==> config.mk <==
export PLATFORM = ihp-sg13g2
export DESIGN_NAME = vmem_responder
export DESIGN_NICKNAME = d
export VERILOG_FILES = /design/src/rtl/vmem_pkg.sv /design/src/rtl/vmem_beat_buf.sv /design/src/rtl/vmem_responder.sv
export SDC_FILE = /design/constraint.sdc
export NUM_CORES = 1
export LEC_CHECK = 0
export ABC_AREA = 1
export BUFFER_PORTS_ARGS = -buffer_cell sg13g2_buf_1
export CAP_MARGIN = 20
export CORE_UTILIZATION = 57
export CTS_CLUSTER_DIAMETER = 120
export DETAILED_ROUTE_END_ITERATION = 12
export GPL_TIMING_DRIVEN = 1
export PLACE_DENSITY_LB_ADDON = 0.05
export SETUP_SLACK_MARGIN = 0.5
export SLEW_MARGIN = 10
export SYNTH_ARGS = -nofsm -noshare
export SYNTH_HDL_FRONTEND = slang
export SYNTH_SLANG_ARGS = --single-unit
==> constraint.sdc <==
create_clock -name clk -period 10.59 [get_ports clk]
set_input_delay 1.059 -clock clk [delete_from_list [all_inputs] [get_ports clk]]
set_output_delay 1.059 -clock clk [all_outputs]
set_load 0.05 [all_outputs]
==> src/rtl/vmem_pkg.sv <==
// Shared types and constants for the vector memory responder.
// Latency: n/a (types only).
// Backpressure: n/a.
package vmem_pkg;

  localparam int BEATS  = 4;
  localparam int BEAT_W = 2;

  typedef enum logic [2:0] {
    IDLE,
    WR,
    RD,
    RD_TAIL,
    RESP
  } vmem_state_t;

  // A vector access must start on a 16-byte boundary.
  function automatic logic misaligned(input logic [3:0] addr_lo);
    return addr_lo != 4'd0;
  endfunction

endpackage

==> src/rtl/vmem_beat_buf.sv <==
// Vector staging buffers: store-data serializer and load-data assembler.
// Latency: select is combinational from the register; load/capture land next edge.
// Backpressure: none; the caller sequences beats.
module vmem_beat_buf
  import vmem_pkg::*;
#(
  parameter int WORD_W = 32,
  parameter int VEC_W  = WORD_W * BEATS
) (
  input  logic              clk,
  input  logic              rst,
  input  logic              wload_en,
  input  logic [VEC_W-1:0]  wload_dat,
  input  logic [BEAT_W-1:0] wsel_idx,
  output logic [WORD_W-1:0] wsel_dat,
  input  logic              cap_en,
  input  logic [BEAT_W-1:0] cap_idx,
  input  logic [WORD_W-1:0] cap_dat,
  output logic [VEC_W-1:0]  rbuf_dat
);

  logic [VEC_W-1:0] wbuf_q, wbuf_d;
  logic [VEC_W-1:0] rbuf_q, rbuf_d;

  // Next-value logic: whole-vector load for stores, one-word insert for load beats.
  always_comb begin
    wbuf_d = wbuf_q;
    rbuf_d = rbuf_q;
    if (wload_en) begin
      wbuf_d = wload_dat;
    end
    if (cap_en) begin
      rbuf_d[int'(cap_idx) * WORD_W +: WORD_W] = cap_dat;
    end
  end

  // Buffer registers; cleared by reset.
  always_ff @(posedge clk or posedge rst) begin
    if (rst) begin
      wbuf_q <= '0;
      rbuf_q <= '0;
    end else begin
      wbuf_q <= wbuf_d;
      rbuf_q <= rbuf_d;
    end
  end

  assign wsel_dat = wbuf_q[int'(wsel_idx) * WORD_W +: WORD_W];
  assign rbuf_dat = rbuf_q;

endmodule

==> src/rtl/vmem_responder.sv <==
// Serializes one 128-bit vector load/store into four 32-bit RAM beats.
// Latency: store response at T+5, load response/data at T+6 after acceptance at T.
// Backpressure: stall held while busy; request must stay stable until stall drops.
module vmem_responder
  import vmem_pkg::*;
#(
  parameter int ADDR_W = 32,
  parameter int VEC_W  = 128,
  parameter int WORD_W = 32,
  parameter int MEM_AW = 10
) (
  input  logic              clk,
  input  logic              reset,
  input  logic              req_valid,
  input  logic              req_we,
  input  logic [ADDR_W-1:0] req_addr,
  input  logic [VEC_W-1:0]  data_b,
  output logic [VEC_W-1:0]  q_b,
  output logic              rsp_valid,
  output logic              stall,
  output logic [MEM_AW-1:0] mem_addr,
  output logic              mem_we,
  output logic [WORD_W-1:0] mem_wdata,
  input  logic [WORD_W-1:0] mem_rdata,
  output logic              align_err
);

  localparam int BASE_W = MEM_AW - BEAT_W;
  localparam logic [BEAT_W-1:0] LAST_BEAT = BEAT_W'(BEATS - 1);

  vmem_state_t       state_q, state_d;
  logic [BEAT_W-1:0] beat_q, beat_d;
  logic [BASE_W-1:0] base_q, base_d;
  logic              align_q, align_d;

  logic              wload_en;
  logic              cap_en;
  logic [BEAT_W-1:0] cap_idx;
  logic [WORD_W-1:0] wsel_dat;

  // Address bits above the RAM range are ignored; word address wraps.
  logic addr_unused;
  assign addr_unused = ^req_addr[ADDR_W-1:MEM_AW+2];

  // FSM next-state, beat sequencing and per-state outputs.
  always_comb begin
    state_d   = state_q;
    beat_d    = beat_q;
    base_d    = base_q;
    align_d   = align_q;
    wload_en  = 1'b0;
    cap_en    = 1'b0;
    cap_idx   = beat_q - BEAT_W'(1);
    rsp_valid = 1'b0;
    stall     = 1'b0;
    mem_we    = 1'b0;
    case (state_q)
      IDLE: begin
        if (req_valid) begin
          stall    = 1'b1;
          wload_en = req_we;
          base_d   = req_addr[MEM_AW+1:BEAT_W+2];
          beat_d   = '0;
          align_d  = align_q | misaligned(req_addr[3:0]);
          state_d  = req_we ? WR : RD;
        end
      end
      WR: begin
        stall  = 1'b1;
        mem_we = 1'b1;
        if (beat_q == LAST_BEAT) begin
          state_d = RESP;
        end else begin
          beat_d = beat_q + BEAT_W'(1);
        end
      end
      RD: begin
        stall  = 1'b1;
        // Read data trails the address by one cycle, so beat k captures word k-1.
        cap_en = (beat_q != '0);
        if (beat_q == LAST_BEAT) begin
          state_d = RD_TAIL;
        end else begin
          beat_d = beat_q + BEAT_W'(1);
        end
      end
      RD_TAIL: begin
        stall   = 1'b1;
        cap_en  = 1'b1;
        cap_idx = LAST_BEAT;
        state_d = RESP;
      end
      RESP: begin
        rsp_valid = 1'b1;
        state_d   = IDLE;
      end
      default: begin
        state_d = IDLE;
      end
    endcase
  end

  // State, beat counter, base address and sticky alignment flag.
  always_ff @(posedge clk or posedge reset) begin
    if (reset) begin
      state_q <= IDLE;
      beat_q  <= '0;
      base_q  <= '0;
      align_q <= 1'b0;
    end else begin
      state_q <= state_d;
      beat_q  <= beat_d;
      base_q  <= base_d;
      align_q <= align_d;
    end
  end

  vmem_beat_buf #(
    .WORD_W (WORD_W),
    .VEC_W  (VEC_W)
  ) u_beat_buf (
    .clk       (clk),
    .rst       (reset),
    .wload_en  (wload_en),
    .wload_dat (data_b),
    .wsel_idx  (beat_q),
    .wsel_dat  (wsel_dat),
    .cap_en    (cap_en),
    .cap_idx   (cap_idx),
    .cap_dat   (mem_rdata),
    .rbuf_dat  (q_b)
  );

  // Beat counter parks on the last beat, so the address holds through RESP/IDLE.
  assign mem_addr  = {base_q, beat_q};
  assign mem_wdata = mem_we ? wsel_dat : '0;
  assign align_err = align_q;

endmodule

* After elaboration in Yosys (flattened, before gate mapping)
Index checks and enable logic that the tools add are counted.
** Storage, ports and cells
- Register bits :: 270
- Bits of input ports :: 196
- Output and inout bits :: 174
** Cells by class
- $add $sub $neg :: 3
- Equality and inequality tests :: 9
- Shift-type cells :: 3
- Mux-type cells :: 18
- Bitwise logic cells :: 1
- Reduce and logical (&&, ||, !) cells :: 9
** Operator list (number)
- $bwmux W128 :: 1
- $shift A32 B33 Y128 const A :: 1
- $shiftx A128 B8 Y32 :: 1
- $shiftx A32 B33 Y128 :: 1
- $neg A7 Y33 :: 1
- $mux W32 :: 1
- $pmux W3 S4 :: 1
- $mux W3 :: 3
- $mux W2 :: 4
- $ne A2 B2 Y1 const B :: 4
- $eq A3 B2 Y1 const B :: 2
- $reduce_and A3 Y1 :: 2
- $mux W1 :: 5
- $pmux W1 S2 :: 2
- $pmux W2 S2 :: 1
- $reduce_bool A2 Y1 :: 2
- $reduce_bool A4 Y1 :: 1
- $eq A3 B1 Y1 const B :: 1
- $eq A3 B3 Y1 const B :: 1
- $logic_not A3 Y1 :: 1
- $reduce_or A3 Y1 :: 1
- $add A2 B1 Y2 const B :: 1
- $eq A2 B2 Y1 const B :: 1
- $reduce_and A2 Y1 :: 1
- 3 further kinds :: 3

* Depth between registers and ports, before layout
Gate-level depths: netlist of run 1.
- Word-level depth :: 5
- Gate-level depth with buffers :: 9

* Hierarchy
A second synthesis of run 1 with hierarchy kept.
** Unflattened totals
- Cells, all modules :: 1316
- Area, all modules :: 22888.7 um^2
** Modules (own cells, without submodules)
- vmem_beat_buf :: times used 1, cells an instance 1208, area an instance 21328.3 um^2, sequential area each 12541.1 um^2
- vmem_responder :: times used 1, cells an instance 108, area an instance 1560.4 um^2, sequential area each 685.8 um^2

* Worst setup path before layout of run 1
OpenSTA, ideal clock, no wires.
- Path type :: input -> output
- From :: input req_valid
- To :: output stall
- Arrival time :: 1.426 ns
- Required time :: 9.531 ns
- Slack :: 8.105 ns
- Stages :: 2
- Cells stage by stage :: inv_1 > a21oi_1
** Between the ends
- Longest elaborated chain between the ends :: 2
** Ends and longest elaborated chain
- start: declaration :: RTL line vmem_responder.sv:14 : input logic req_valid,
- $mux W1 :: RTL line vmem_responder.sv:59 : if (req_valid) begin
- $pmux W1 S2 :: RTL line vmem_responder.sv:57 : case (state_q)
- end: declaration :: RTL line vmem_responder.sv:20 : output logic stall,
Every way passes these cells.

* Final worst setup path of run 1
- From :: register beat_q[1]
- To :: output mem_wdata[10]
** Between the ends
- Longest elaborated chain between the ends :: 2
** Ends and longest elaborated chain
- start: declaration :: RTL line vmem_responder.sv:32 : logic [BEAT_W-1:0] beat_q, beat_d;
- start signal: assignment :: RTL line vmem_responder.sv:112 : beat_q <= beat_d;
- $shiftx A128 B8 Y32 :: RTL line vmem_beat_buf.sv:48 : assign wsel_dat = wbuf_q[int'(wsel_idx) * WORD_W +: WORD_W];
- $mux W32 :: RTL line vmem_responder.sv:136 : assign mem_wdata = mem_we ? wsel_dat : '0;
- end: declaration :: RTL line vmem_responder.sv:23 : output logic [WORD_W-1:0] mem_wdata,
Every way passes these cells.

==> results of run 1 <==
-- logic make-up (layout without fill, tap and decap cells) --
kind of cell / Yosys count / after routing / share of synthesized area, %
AOI/OAI and AO/OA: 354 / 354 / 15.62
buffers and inverters: 249 / 714 / 11.24
DFF: 270 / 270 / 62.12
muxes: 8 / 8 / 0.6817
and+or+nand+nor: 297 / 297 / 10.34
-- flip-flops by register name, indices dropped and copies added (netlist names) --
| name | flops |
|---|---|
| state_q | 3 |
| u_beat_buf.wbuf_q | 128 |
| u_beat_buf.rbuf_dat | 128 |
| base_q | 8 |
| align_err | 1 |
| beat_q | 2 |
-- power breakdown --
| group | total (mW) | switching (mW) | internal (mW) |
|---|---|---|---|
| registers | 2.21 | 0.172 | 2.04 |
| clock network | 0.909 | 0.299 | 0.609 |
| logic | 1.21 | 0.907 | 0.303 |
-- layer usage --
layer / routed length, um / up-vias
Metal2: 23470 / 4387
Metal4: 812 / 0
Metal3: 21070 / 124
Metal5: 0 / -
Metal1: - / 4967
-- stage by stage --
| stage | instances | setup slack, ps |
|---|---|---|
| after CTS | 1643 | 7624 |
| after global routing | 1643 | 7476 |
| after floorplan | 1178 | 4764 |
| after global placement | 1593 | 7659 |
| final | 1643 | 7636 |
| after detailed placement | 1593 | 7651 |
-- path summary, 6_finish.rpt --
| kind | to | slack, ps |
|---|---|---|
| worst max register to register | u_beat_buf.wbuf_q[58] | 8540 |
| min in group asynchronous | u_beat_buf.rbuf_dat[77] | 1090 |
| max in group asynchronous | u_beat_buf.wbuf_q[12] | 7940 |
| worst min register to register | align_err | 280 |
| worst max-delay path | mem_wdata[10] | 7640 |
| worst min-delay path | align_err | 280 |
-- cells in the final DEF, fill, tap and decap left out --
cell      Yosys  final
nor3_1        3      3
nand2_1     276    276
nor2b_1       2      2
a21oi_1      33     33
nor2_2        1      1
inv_4         1      1
inv_1       167    167
buf_16        2     40
buf_1        13    495
dfrbpq_1    270    270
buf_8        45      9
o21ai_1     257    257
nor3_2        1      1
mux2_1        8      8
nor2_1        3      3
nand3_1       9      9
inv_2         1      2
nor4_1        1      1
a22oi_1      64     64
nand2_2       1      1
-- tightest hold or removal path, stage by stage (launching register included) --
cell and delay, ps:
dfrbpq_1 170, inv_1 30, o21ai_1 40
-- cell type report --
class | instances | area share [%]
Clock buffer | 49 | 7.962
Inverter | 169 | 3.642
Multi-Input combinational cell | 659 | 22.29
Timing Repair Buffer | 495 | 14.11
Sequential cell | 270 | 51.96
Clock inverter | 1 | 0.02851
==> reports/summary.md, run 1 <==
Wires add up to 45.35 mm. For the area of the core region, the log shows 0.03647 sq mm. After floorplanning, the core was divided into 50 placement rows. Sort of element at the start of the critical path: a flop. Post-CTS timing repair inserted 0 buffers for setup. The tools report the area taken by multi-input logic gates as 0.005674 sq mm.

The final count of hold timing violations came out at 0. After global routing the overflow that remains totals 0. The maximum resistive drop on vdd is 2.842 mV. After detailed routing, the average wire length per cell comes to 27.60 um. The largest total area in the synthesized netlist belongs to dfrbpq_1.

The number of logic stages on the critical path including buffering is 7, and the total number of nets in the final design is 1834. The smallest clock period supported by the final layout is computed as 2954 ps. Final hold analysis gives a worst-case slack of 283.3 ps.

The total of flip-flops plus latches after synthesis was 270. The maximum number of buffers from clock root to sink was 3. The clock latency at the later pin of the worst-skew pair was 300 ps; the top-level port count was 370. The run finished with clean final reports. In the final layout, flip-flops and latches occupy 0.01323 sq mm.

The CTS root buffer was buf_8. The tools report the final weighted congestion of routability-driven global placement as 0.5739. The logs give 87.12% for the relative slew slack and 0 for the number of gates resized after cts. The run gives 3 as the number of H-tree levels. The total negative slack came out at 0 ps. The flip-flop cell with the highest count after synthesis is dfrbpq_1. The tools report the number of antenna violations at the first check in global routing as 0. In the synthesized netlist, the cells that appear most often are nand2_1, dfrbpq_1, o21ai_1.

The maximum fanout along the worst path is 8, and the slew at the pin closest to its max-slew limit is 322.9 ps. The cell area after layout is 0.02545 sq mm, and the maximum clock skew at final layout is 4.974 ps. The design received a total of 0 well taps at floorplan. Along the worst hold path, the cell count comes to 2. Among the stages of the critical path, the cell type that occurs most often is buf_1. Detailed routing inserted a total of 9478 vias. The synthesized area per cell is 18.08 sq um, and the area growth from synthesis to layout is 19.54%. Once placement finished, the instance area stood at 0.02342 sq mm.

The count of buffers added on input and output ports is 349. Once the floorplan was initialized, standard cells occupied 58.39% of the core. Synthesis instantiated 22 different standard cells from the library. The share of post-route cells with drive strength above 1 was 3.348%; the overall die height was 228.3 um.

The layout has 1753 filler cells. The worst hold path begins at align_err. The number of max-fanout violations in the final report was 0. The total power after layout is 4.332 mW.

Tracing the worst setup path back leads to its startpoint at beat_q[1]. The tool flagged a number of max-cap violations equal to 0. Number of buffers added by the clock tree synthesis step: 43. STA puts the critical path data required time at 9530 ps. The number of global-route vias before repair is 9905. Across every metal layer, demand over resource in global routing totals 11.17%. The synthesized design devotes to its leading area cell type 62.12% of total area. In this run the most used layer during global routing was Metal2.

Category of the worst setup path capture point: an output pin. Using the TritonRoute via totals, the vias-per-cell ratio works out to 5.769. Once detailed placement completed, the half-perimeter wirelength came to 36.55 mm.

The most common cell in the synthesized netlist is nand2_1. For this run, design rule violations remaining after detail routing come to 0. The floorplan step defined a die boundary enclosing 0.05211 sq mm. On the worst path, the slowest cell contributes a delay of 240 ps. For the first-pass GRT wire length, the log shows 68.20 mm. Clock-pin slew was measured on the worst setup and hold paths at 20 ps. The number of max-slew violations in the final report is 0. The antenna diode count is 0. Summing every instance area after synthesis gives 0.02129 sq mm. The tools report the fmax as 338.5 MHz. The worst setup path is of the reg -> out kind. The signal arrival time at the worst endpoint came out at 1900 ps. Setup repair after global routing left no endpoint under its margin. For the number of sinks driven by the clock tree, the log shows 270. The number of buffers and inverters on the critical path is 4. The detailed router's first-iteration violation count is 546, and the final core area utilization is 69.80%. Among all stages on the critical path, the largest delay is contributed by dfrbpq_1.

Leakage power of the design: 846.6 nW. Grouping stages by cell kind, the critical path spends the most delay in buffers and inverters. The startpoint identified for the worst register-to-register timing path is state_q[1]. Count of TritonRoute iterations in the first routing pass: 4. The floorplan step set the die width to 228.3 um. The setup-violating endpoint count in the final report was 0.

The count of yosys warnings during synthesis came out at 1. The global routing usage on Metal4 is 0%, and the count of mapped cells out of synthesis is 1178. The number of nets in the synthesized netlist came out at 1374. Sorting the synthesized cells by area gives the leading types as dfrbpq_1, o21ai_1, nand2_1. TritonCTS built the clock tree.

The final critical path takes up 27.90% of the cycle. The post-synthesis sequential area ratio was 62.12%; the power per standard cell area was 170.2 mW/mm^2. For this run, global-route usage on Metal3 was measured as 18.35%. Entering global routing, the biggest net connects 9 pins. The worst register-to-register path has a depth of 9. For the number of nets with antenna violations after routing, the log shows 0. The Metal2 routing resource usage after global routing was 27.13%; the quantity of hold-fixing buffers added after cts was 0. The min-delay analysis places its worst path in the category reg -> reg. The critical path goes through nor2b_1, buf_1, buf_1, buf_1, a22oi_1, a21oi_1, buf_1.
No activity file was read; power rests on OpenSTA's default activity.
==> run 2: changes to the inputs <==
--- a/config.mk
+++ b/config.mk
@@ -8,7 +8,7 @@
 export ABC_AREA = 1
 export BUFFER_PORTS_ARGS = -buffer_cell sg13g2_buf_1
 export CAP_MARGIN = 20
-export CORE_UTILIZATION = 57
+export CORE_UTILIZATION = 52
 export CTS_CLUSTER_DIAMETER = 120
 export DETAILED_ROUTE_END_ITERATION = 12
 export GPL_TIMING_DRIVEN = 1
==> constraint.sdc (replaced) <==
create_clock -name clk -period 2.98 [get_ports clk]
set_input_delay 0.298 -clock clk [delete_from_list [all_inputs] [get_ports clk]]
set_output_delay 0.298 -clock clk [all_outputs]
set_load 0.05 [all_outputs]
==> reports/summary.md, run 2 (synthesis gave the netlist of run 1 again) <==
The run finished with clean final reports. The run gives 2680 ps (was 9530 ps) as the required time at the worst-slack endpoint. The number of H-tree levels is 3 (unchanged). The most common library cell in the layout ignoring fill and taps is buf_1 (unchanged). The total global routing track utilization is 10.54% (was 11.17%). The tools report the launch instance of the worst min-delay path as data_b[22] (was align_err).

The overall die height came out at 237.4 um (was 228.3 um). The ratio of routed vias to standard cells was 5.733 (was 5.769). The run gives 300 ps (about the same) as the clock latency at the later pin of the worst-skew pair. The leakage power of the design is 1087 nW (was 846.6 nW), and the count of vias placed by the detailed router is 9448 (was 9478). Launch point of the worst reg-to-reg path: beat_q[0] (was state_q[1]). The maximum fanout along the worst path was 8 (unchanged). The number of tapcells is 0 (unchanged), and the number of max-capacitance violations reported is 0 (unchanged). The logs give 62.98% (was 69.80%) for the final core area utilization and 0 ps (unchanged) for the total negative slack.

The number of rows created at floorplan is 53 (was 50). The logs give 45.92 mm (was 45.35 mm) for the routed wire length and 0 (unchanged) for the antenna diode count. The detailed router's first-iteration violation count was 536 (was 546); the final weighted congestion of routability-driven global placement was 0.5697 (was 0.5739). The end point of the worst hold path was u_beat_buf.wbuf_q[22] (was align_err).

Category of the worst setup path capture point: an output pin (unchanged). The count of unresolved DRC violations after routing was 0 (unchanged). The largest net degree at the start of global routing is 9 (unchanged), and the area of the die is 0.05634 sq mm (was 0.05211 sq mm). Endpoint of the lowest-slack register-to-register path: u_beat_buf.rbuf_dat[23] (was u_beat_buf.wbuf_q[58]).

The number of antenna violations at the first check in global routing was 0 (unchanged). The width of the die is 237.4 um (was 228.3 um). The minimum clock period after layout is 2127 ps. The tools report the CTS root buffer as buf_8 (unchanged). The area of the core region was 0.04048 sq mm (was 0.03647 sq mm).

The worst path uses 71.36% of the clock period. The cell type group with the largest total delay on the critical path was buffers and inverters (unchanged). The number of global-route vias before repair was 10000 (was 9905). The post-route worst hold slack is 162.8 ps (was 283.3 ps). Top-level port count: 370 (unchanged). The logs give 9.708 mV (was 2.842 mV) for the maximum resistive drop on vdd and 3 (unchanged) for the maximum number of buffers from clock root to sink.

The highest-delay cell along the critical path is nor2b_1 (was dfrbpq_1). Most used cells in the layout excluding fill and tap cells: buf_1, nand2_1, dfrbpq_1, o21ai_1, inv_1 (unchanged). The worst path buffer plus inverter count was 3 (was 4). The signal arrival time at the worst endpoint is 1830 ps (was 1900 ps). The area taken by multi-input logic gates was 0.005674 sq mm (unchanged).

The most numerous cell on the critical path is buf_1 (unchanged). The number of sinks driven by the clock tree was 270 (unchanged); the maximum clock skew at final layout was 6.747 ps (was 4.974 ps). The total number of nets in the final design came out at 1839 (was 1834). Sequence of cells on the critical path: nor2b_1, buf_1, buf_1, a22oi_1, a21oi_1, buf_1 (was nor2b_1, buf_1, buf_1, buf_1, a22oi_1, a21oi_1, buf_1).

The count of TritonRoute iterations in the first routing pass was 5 (was 4). The sequential cell area in the final layout was 0.01323 sq mm (unchanged); the count of input and output buffers was 349 (unchanged). TritonCTS built the clock tree. The depth of the worst register-to-register path works out to 7 (was 9). The number of cells traversed by the worst hold path works out to 3 (was 2). The mean routed wirelength per cell works out to 27.86 um (was 27.60 um). The area growth from synthesis to layout is 19.73% (was 19.54%), and the number of buffers added by the clock tree synthesis step is 43 (unchanged).

The tools report the global route total overflow as 0 (unchanged). The sort of element at the start of the critical path is a flop (unchanged). The run gives 0 (unchanged) as the number of max-fanout violations in the final report. The number of gates resized after cts was 0 (unchanged); the relative slew slack was 86.54% (was 87.12%). Share of post-route cells with drive strength above 1: 3.398% (was 3.348%). The first-pass GRT wire length is 69.49 mm (was 68.20 mm), and the final-layout fill cell count is 2111 (was 1753). The buffers inserted during post-CTS setup optimization is 0 (unchanged), and the setup-violating endpoint count in the final report is 0 (unchanged). The placed wire-length estimate after detailed placement was 36.79 mm (was 36.55 mm); the slew at the pin closest to its max-slew limit was 337.5 ps (was 322.9 ps). The number of nets with antenna violations after routing is 0 (unchanged), and the fmax is 470.2 MHz.

The CTS clock-pin slew for the worst setup and hold paths is 20 ps (about the same), and the power per standard cell area is 603.8 mW/mm^2 (was 170.2 mW/mm^2). The number of max-slew violations in the final report came out at 0 (unchanged). Final count of hold timing violations: 0 (unchanged). Setup repair after global routing left no endpoint under its margin. The path type of the worst setup path was reg -> out (unchanged).

The maximum single-stage delay on the critical path was 340 ps (was 240 ps). The tools report the initial core utilization as 52.60% (was 58.39%). The classification of the worst-slack hold path is in -> reg (was reg -> reg). For the setup slack of the worst register-to-register path, the log shows 1160 ps (was 8540 ps).

The tools report the quantity of hold-fixing buffers added after cts as 0 (unchanged).
==> run 2: cell type report <==
type	instances	area share [%]
Inverter	169	3.658
Sequential cell	270	51.88
Multi-Input combinational cell	659	22.25
Timing Repair Buffer	500	14.23
Clock inverter	1	0.02847
Clock buffer	49	7.949
==> run 2: report_power, final <==
| part | switching [mW] | internal, mW |
|---|---|---|
| clock | 1.06 | 2.16 |
| sequential | 0.612 | 7.26 |
| combinational | 3.22 | 1.08 |
| total | 4.89 | 10.5 |
==> run 2: routing by layer <==
layer / vias to the layer above / track usage [%] / wire, um
Metal1: 4979 / - / -
Metal2: 4352 / 25.21 / 23550
Metal3: 117 / 17.65 / 21570
Metal4: 0 / 0 / 795
Metal5: - / 0 / 0
==> run 2: worst max path at each step <==
stage / from / to / depth (start not counted)
detailed placement: beat_q[0] / u_beat_buf.rbuf_dat[23] / 7
floorplan: reset / align_err / 1
global placement: beat_q[0] / u_beat_buf.rbuf_dat[26] / 7
CTS: beat_q[1] / mem_wdata[31] / 6
global route: beat_q[1] / mem_wdata[31] / 6
finish: beat_q[1] / mem_wdata[31] / 6
==> run 2: worst min-delay path, stage by stage <==
cell and delay [ps]:
buf_1 50, inv_1 30, o21ai_1 50
==> run 2: stage by stage <==
step	area (sq um)	std cells	setup WS, ps	total power [mW]
5_1_grt	25500	1648	672.8	16.07
3_5_place_dp	23460	1598	1130	12.22
2_1_floorplan	21300	1178	1291	11.13
6_report	25500	1648	853.4	15.39
4_1_cts	25500	1648	807.5	15.46
3_3_place_gp	23460	1598	1179	12.12
==> run 3: changes to the inputs <==
--- a/config.mk
+++ b/config.mk
@@ -5,7 +5,7 @@
 export SDC_FILE = /design/constraint.sdc
 export NUM_CORES = 1
 export LEC_CHECK = 0
-export ABC_AREA = 1
+export ABC_AREA = 0
 export BUFFER_PORTS_ARGS = -buffer_cell sg13g2_buf_1
 export CAP_MARGIN = 20
 export CORE_UTILIZATION = 52
==> constraint.sdc (replaced) <==
create_clock -name clk -period 2.01 [get_ports clk]
set_input_delay 0.201 -clock clk [delete_from_list [all_inputs] [get_ports clk]]
set_output_delay 0.201 -clock clk [all_outputs]
set_load 0.05 [all_outputs]
==> reports/summary.md, run 3 <==
The run finished with clean final reports. The power per standard cell area was 973.7 mW/mm^2 (was 603.8 mW/mm^2); the top-level port count was 370 (unchanged). The logs give 1 (unchanged) for the count of yosys warnings during synthesis and 53.33% (was 52.60%) for the initial core utilization.

The highest-delay cell along the critical path was dfrbpq_2 (was nor2b_1). Cell types with the largest area share after synthesis: dfrbpq_1, mux2_1, mux4_1 (was dfrbpq_1, o21ai_1, nand2_1). Category of the worst setup path capture point: an output pin (unchanged).

The logs give 9 (unchanged) for the largest net degree at the start of global routing and 11.19 ps (was 6.747 ps) for the maximum clock skew at final layout. For the final weighted congestion of routability-driven global placement, the log shows 0.6005 (was 0.5697). The count of unresolved DRC violations after routing was 0 (unchanged). The fraction of post-synthesis cell area in the top cell type by area was 62.89% (was 62.12%).

The mean routed wirelength per cell works out to 36.72 um (was 27.86 um). The library cell with the highest instance count after synthesis is dfrbpq_1 (was nand2_1). Most common library cell in the layout ignoring fill and taps: buf_1 (unchanged). The number of nets in the synthesized netlist is 877 (was 1374), and the number of max-slew violations in the final report is 0 (unchanged). The logs give 0 ps (unchanged) for the total negative slack and 62.89% (was 62.12%) for the post-synthesis sequential area ratio. The relative slew slack is 85.25% (was 86.54%), and the quantity of hold-fixing buffers added after cts is 0 (unchanged). Ratio of routed vias to standard cells: 5.905 (was 5.733).

Area of the core region: 0.03944 sq mm (was 0.04048 sq mm). The total internal power is 17.99 mW (was 10.50 mW). TritonCTS built the clock tree. The area growth from synthesis to layout is 23.90% (was 19.73%). Path type of the worst setup path: reg -> out (unchanged). The logs give 43 (unchanged) for the number of buffers added by the clock tree synthesis step and 34.43 mm (was 36.79 mm) for the placed wire-length estimate after detailed placement. The tools report the count of TritonRoute iterations in the first routing pass as 4 (was 5). The tools report the area of the die as 0.05575 sq mm (was 0.05634 sq mm).

Most used cells in the layout excluding fill and tap cells: buf_1, dfrbpq_1, mux2_1, buf_16, buf_8 (was buf_1, nand2_1, dfrbpq_1, o21ai_1, inv_1). Derived from the worst setup path, the maximum achievable clock frequency is 695.5 MHz. The slew at the pin closest to its max-slew limit works out to 369.8 ps (was 337.5 ps). Cell type group with the largest total delay on the critical path: simple AND/OR/NAND/NOR gates (was buffers and inverters). Total global routing track utilization: 9.841% (was 10.54%).

Sort of element at the start of the critical path: a flop (unchanged). The maximum number of buffers from clock root to sink was 3 (unchanged). The number of tapcells is 0 (unchanged), and the share of total power in sequential cells is 47.0% (was 51.1%). The end point of the worst hold path was u_beat_buf.wbuf_q[75] (was u_beat_buf.wbuf_q[22]). The number of logic stages on the critical path including buffering is 6 (unchanged). The signal arrival time at the worst endpoint was 1240 ps (was 1830 ps). Sequence of cells on the critical path: nand2b_2, nor2_2, buf_8, buf_2, and2_1, buf_4 (was nor2b_1, buf_1, buf_1, a22oi_1, a21oi_1, buf_1).

The logs give 42.71 mm (was 45.92 mm) for the routed wire length and 7.376 mW (was 4.892 mW) for the power spent charging and discharging nets. The setup slack of the worst register-to-register path is 650 ps (was 1160 ps). For the post-synthesis cell type count, the log shows 27 (was 22). The tools report the count of vias placed by the detailed router as 6868 (was 9448). The biggest area consumer among synthesized cells was dfrbpq_1 (unchanged).

The number of rows created at floorplan is 52 (was 53). The total of flip-flops plus latches after synthesis was 270 (unchanged). Post-route non-filler standard cell count: 1163 (was 1648). The depth of the worst register-to-register path was 6 (was 7); the CTS clock-pin slew for the worst setup and hold paths was 30 ps (was 20 ps).

Maximum fanout along the worst path: 8 (unchanged). The endpoint of the lowest-slack register-to-register path was u_beat_buf.rbuf_dat[16] (was u_beat_buf.rbuf_dat[23]). Flip-flop cell with the highest count after synthesis: dfrbpq_1 (unchanged).

The part of the total power dissipated in combinational logic was 34.1% (was 27.9%); the switching share of total power was 29.07% (was 31.78%). The final core area utilization is 66.07% (was 62.98%), and the antenna diode count is 0 (unchanged). The number of global-route vias before repair came out at 7961 (was 10000).

The launch instance of the worst min-delay path was data_b[75] (was data_b[22]). The count of input and output buffers works out to 349 (unchanged). The clock latency at the later pin of the worst-skew pair came out at 300 ps (about the same).

Setup repair after global routing could not meet its margin everywhere. For the number of nets with antenna violations after routing, the log shows 0 (unchanged). Final critical-path setup slack: 572.1 ps (was 853.4 ps). Number of cells traversed by the worst hold path: 2 (was 3). The tools report the leakage power of the design as 1067 nW (was 1087 nW). The run gives 0 (unchanged) as the global route total overflow. The count of mapped cells out of synthesis is 681 (was 1178). The launch point of the worst reg-to-reg path was beat_q[1] (was beat_q[0]). The run gives 274 (was 536) as the detailed router's first-iteration violation count. The CTS root buffer was buf_8 (unchanged). The classification of the worst-slack hold path is in -> reg (unchanged).

The share of post-route cells with drive strength above 1 came out at 12.21% (was 3.398%). The final count of hold timing violations is 0 (unchanged). The number of antenna violations at the first check in global routing is 0 (unchanged). Number of sinks driven by the clock tree: 270 (unchanged). The first-pass GRT wire length came out at 61.65 mm (was 69.49 mm). The number of max-fanout violations in the final report is 0 (unchanged). The final-layout fill cell count is 1740 (was 2111). The setup-violating endpoint count in the final report was 0 (unchanged). The maximum resistive drop on vdd came out at 14.14 mV (was 9.708 mV). The maximum single-stage delay on the critical path is 200 ps (was 340 ps), and the worst path buffer plus inverter count is 3 (unchanged).

The width of the die is 236.1 um (was 237.4 um), and the count of placed standard cells including taps is 1103 (was 1598). The post-placement worst setup slack was 464.9 ps (was 1130 ps); the clock power share was 18.9% (was 21.0%). Total number of nets in the final design: 1354 (was 1839).

The synthesized area per cell is 30.88 sq um (was 18.08 sq um), and the required time at the worst-slack endpoint is 1810 ps (was 2680 ps). Number of H-tree levels: 3 (unchanged). The number of max-capacitance violations reported was 0 (unchanged); the summed instance area of the synthesized netlist was 0.02103 sq mm (was 0.02129 sq mm).

In the finished design, the share of the clock period the worst path needs comes to 71.54%. Commonest cells in the netlist: dfrbpq_1, mux2_1, and2_1 (was nand2_1, dfrbpq_1, o21ai_1). The overall die height is 236.1 um (was 237.4 um).

The minimum clock period after layout works out to 1438 ps.
run 3: changes by cell type in the layout (fill, tap and decap cells not counted), moves of 31 or more:
cell     change
o21ai_1    -252
mux4_1      +32
mux2_1     +256
a21oi_1     -31
buf_1       -94
nand2_1    -273
a22oi_1     -64
inv_1      -161
run 3: cell type report:
cell class | instances | area [sq um] | area share, %
inverter | 6 | 45.36 | 0.1741
sequential | 270 | 13230 | 50.79
multi-input combinational | 359 | 6643 | 25.49
timing repair buffer | 478 | 4101 | 15.74
clock buffer | 49 | 2027 | 7.778
clock inverter | 1 | 7.258 | 0.02785
run 3: per-layer routing:
layer / GRT usage (%) / wire [um] / up-vias
Metal1: - / - / 3672
Metal2: 22.58 / 21370 / 3161
Metal3: 17.17 / 21080 / 35
Metal4: 0.05463 / 259 / 0
Metal5: 0 / 0 / -
run 3: power groups by stage:
stage          Sequential (mW)  Clock, mW  Combinational (mW)
6_report                  11.9       4.79                8.64
2_1_floorplan             13.9          0                4.43
3_5_place_dp              12.0          0                8.20
3_3_place_gp              12.0          0                8.16
5_1_grt                   12.2       5.01                9.11
4_1_cts                   12.0       4.82                8.51
run 3: cells by family after synthesis:
| group | synth area share, % |
|---|---|
| AOI/OAI and AO/OA | 0.3710 |
| xor gates and xnor gates | 0.06902 |
| buffers and inverters | 5.625 |
| DFF | 62.89 |
| muxes | 28.57 |
| and+or+nand+nor | 2.467 |
run 3: worst max-delay path by stage:
stage / start / end
after floorplan: beat_q[0] / mem_wdata[10]
after global routing: state_q[2] / mem_wdata[25]
after global placement: state_q[1] / u_beat_buf.wbuf_q[124]
after CTS: beat_q[0] / mem_wdata[27]
final: state_q[2] / mem_wdata[25]
after detailed placement: state_q[0] / mem_wdata[25]
run 3: repair_timing:
action                                  CTS  global route
pin swaps                                 3             1
resized for setup                        66            33
cloned                                    0             0
endpoints found under the setup margin   38            33
endpoints found under the hold margin     0             0
setup buffers                             6             4
run 3: per-stage QoR:
| step | power, mW | cell area (sq um) | hold WS (ps) |
|---|---|---|---|
| 2_1_floorplan | 18.34 | 21040 | 298.7 |
| 3_5_place_dp | 20.22 | 23530 | 281.7 |
| 3_3_place_gp | 20.15 | 23530 | 272.4 |
| 5_1_grt | 26.29 | 26060 | 52.10 |
| 6_report | 25.37 | 26060 | 86.11 |
| 4_1_cts | 25.31 | 25850 | 61.12 |
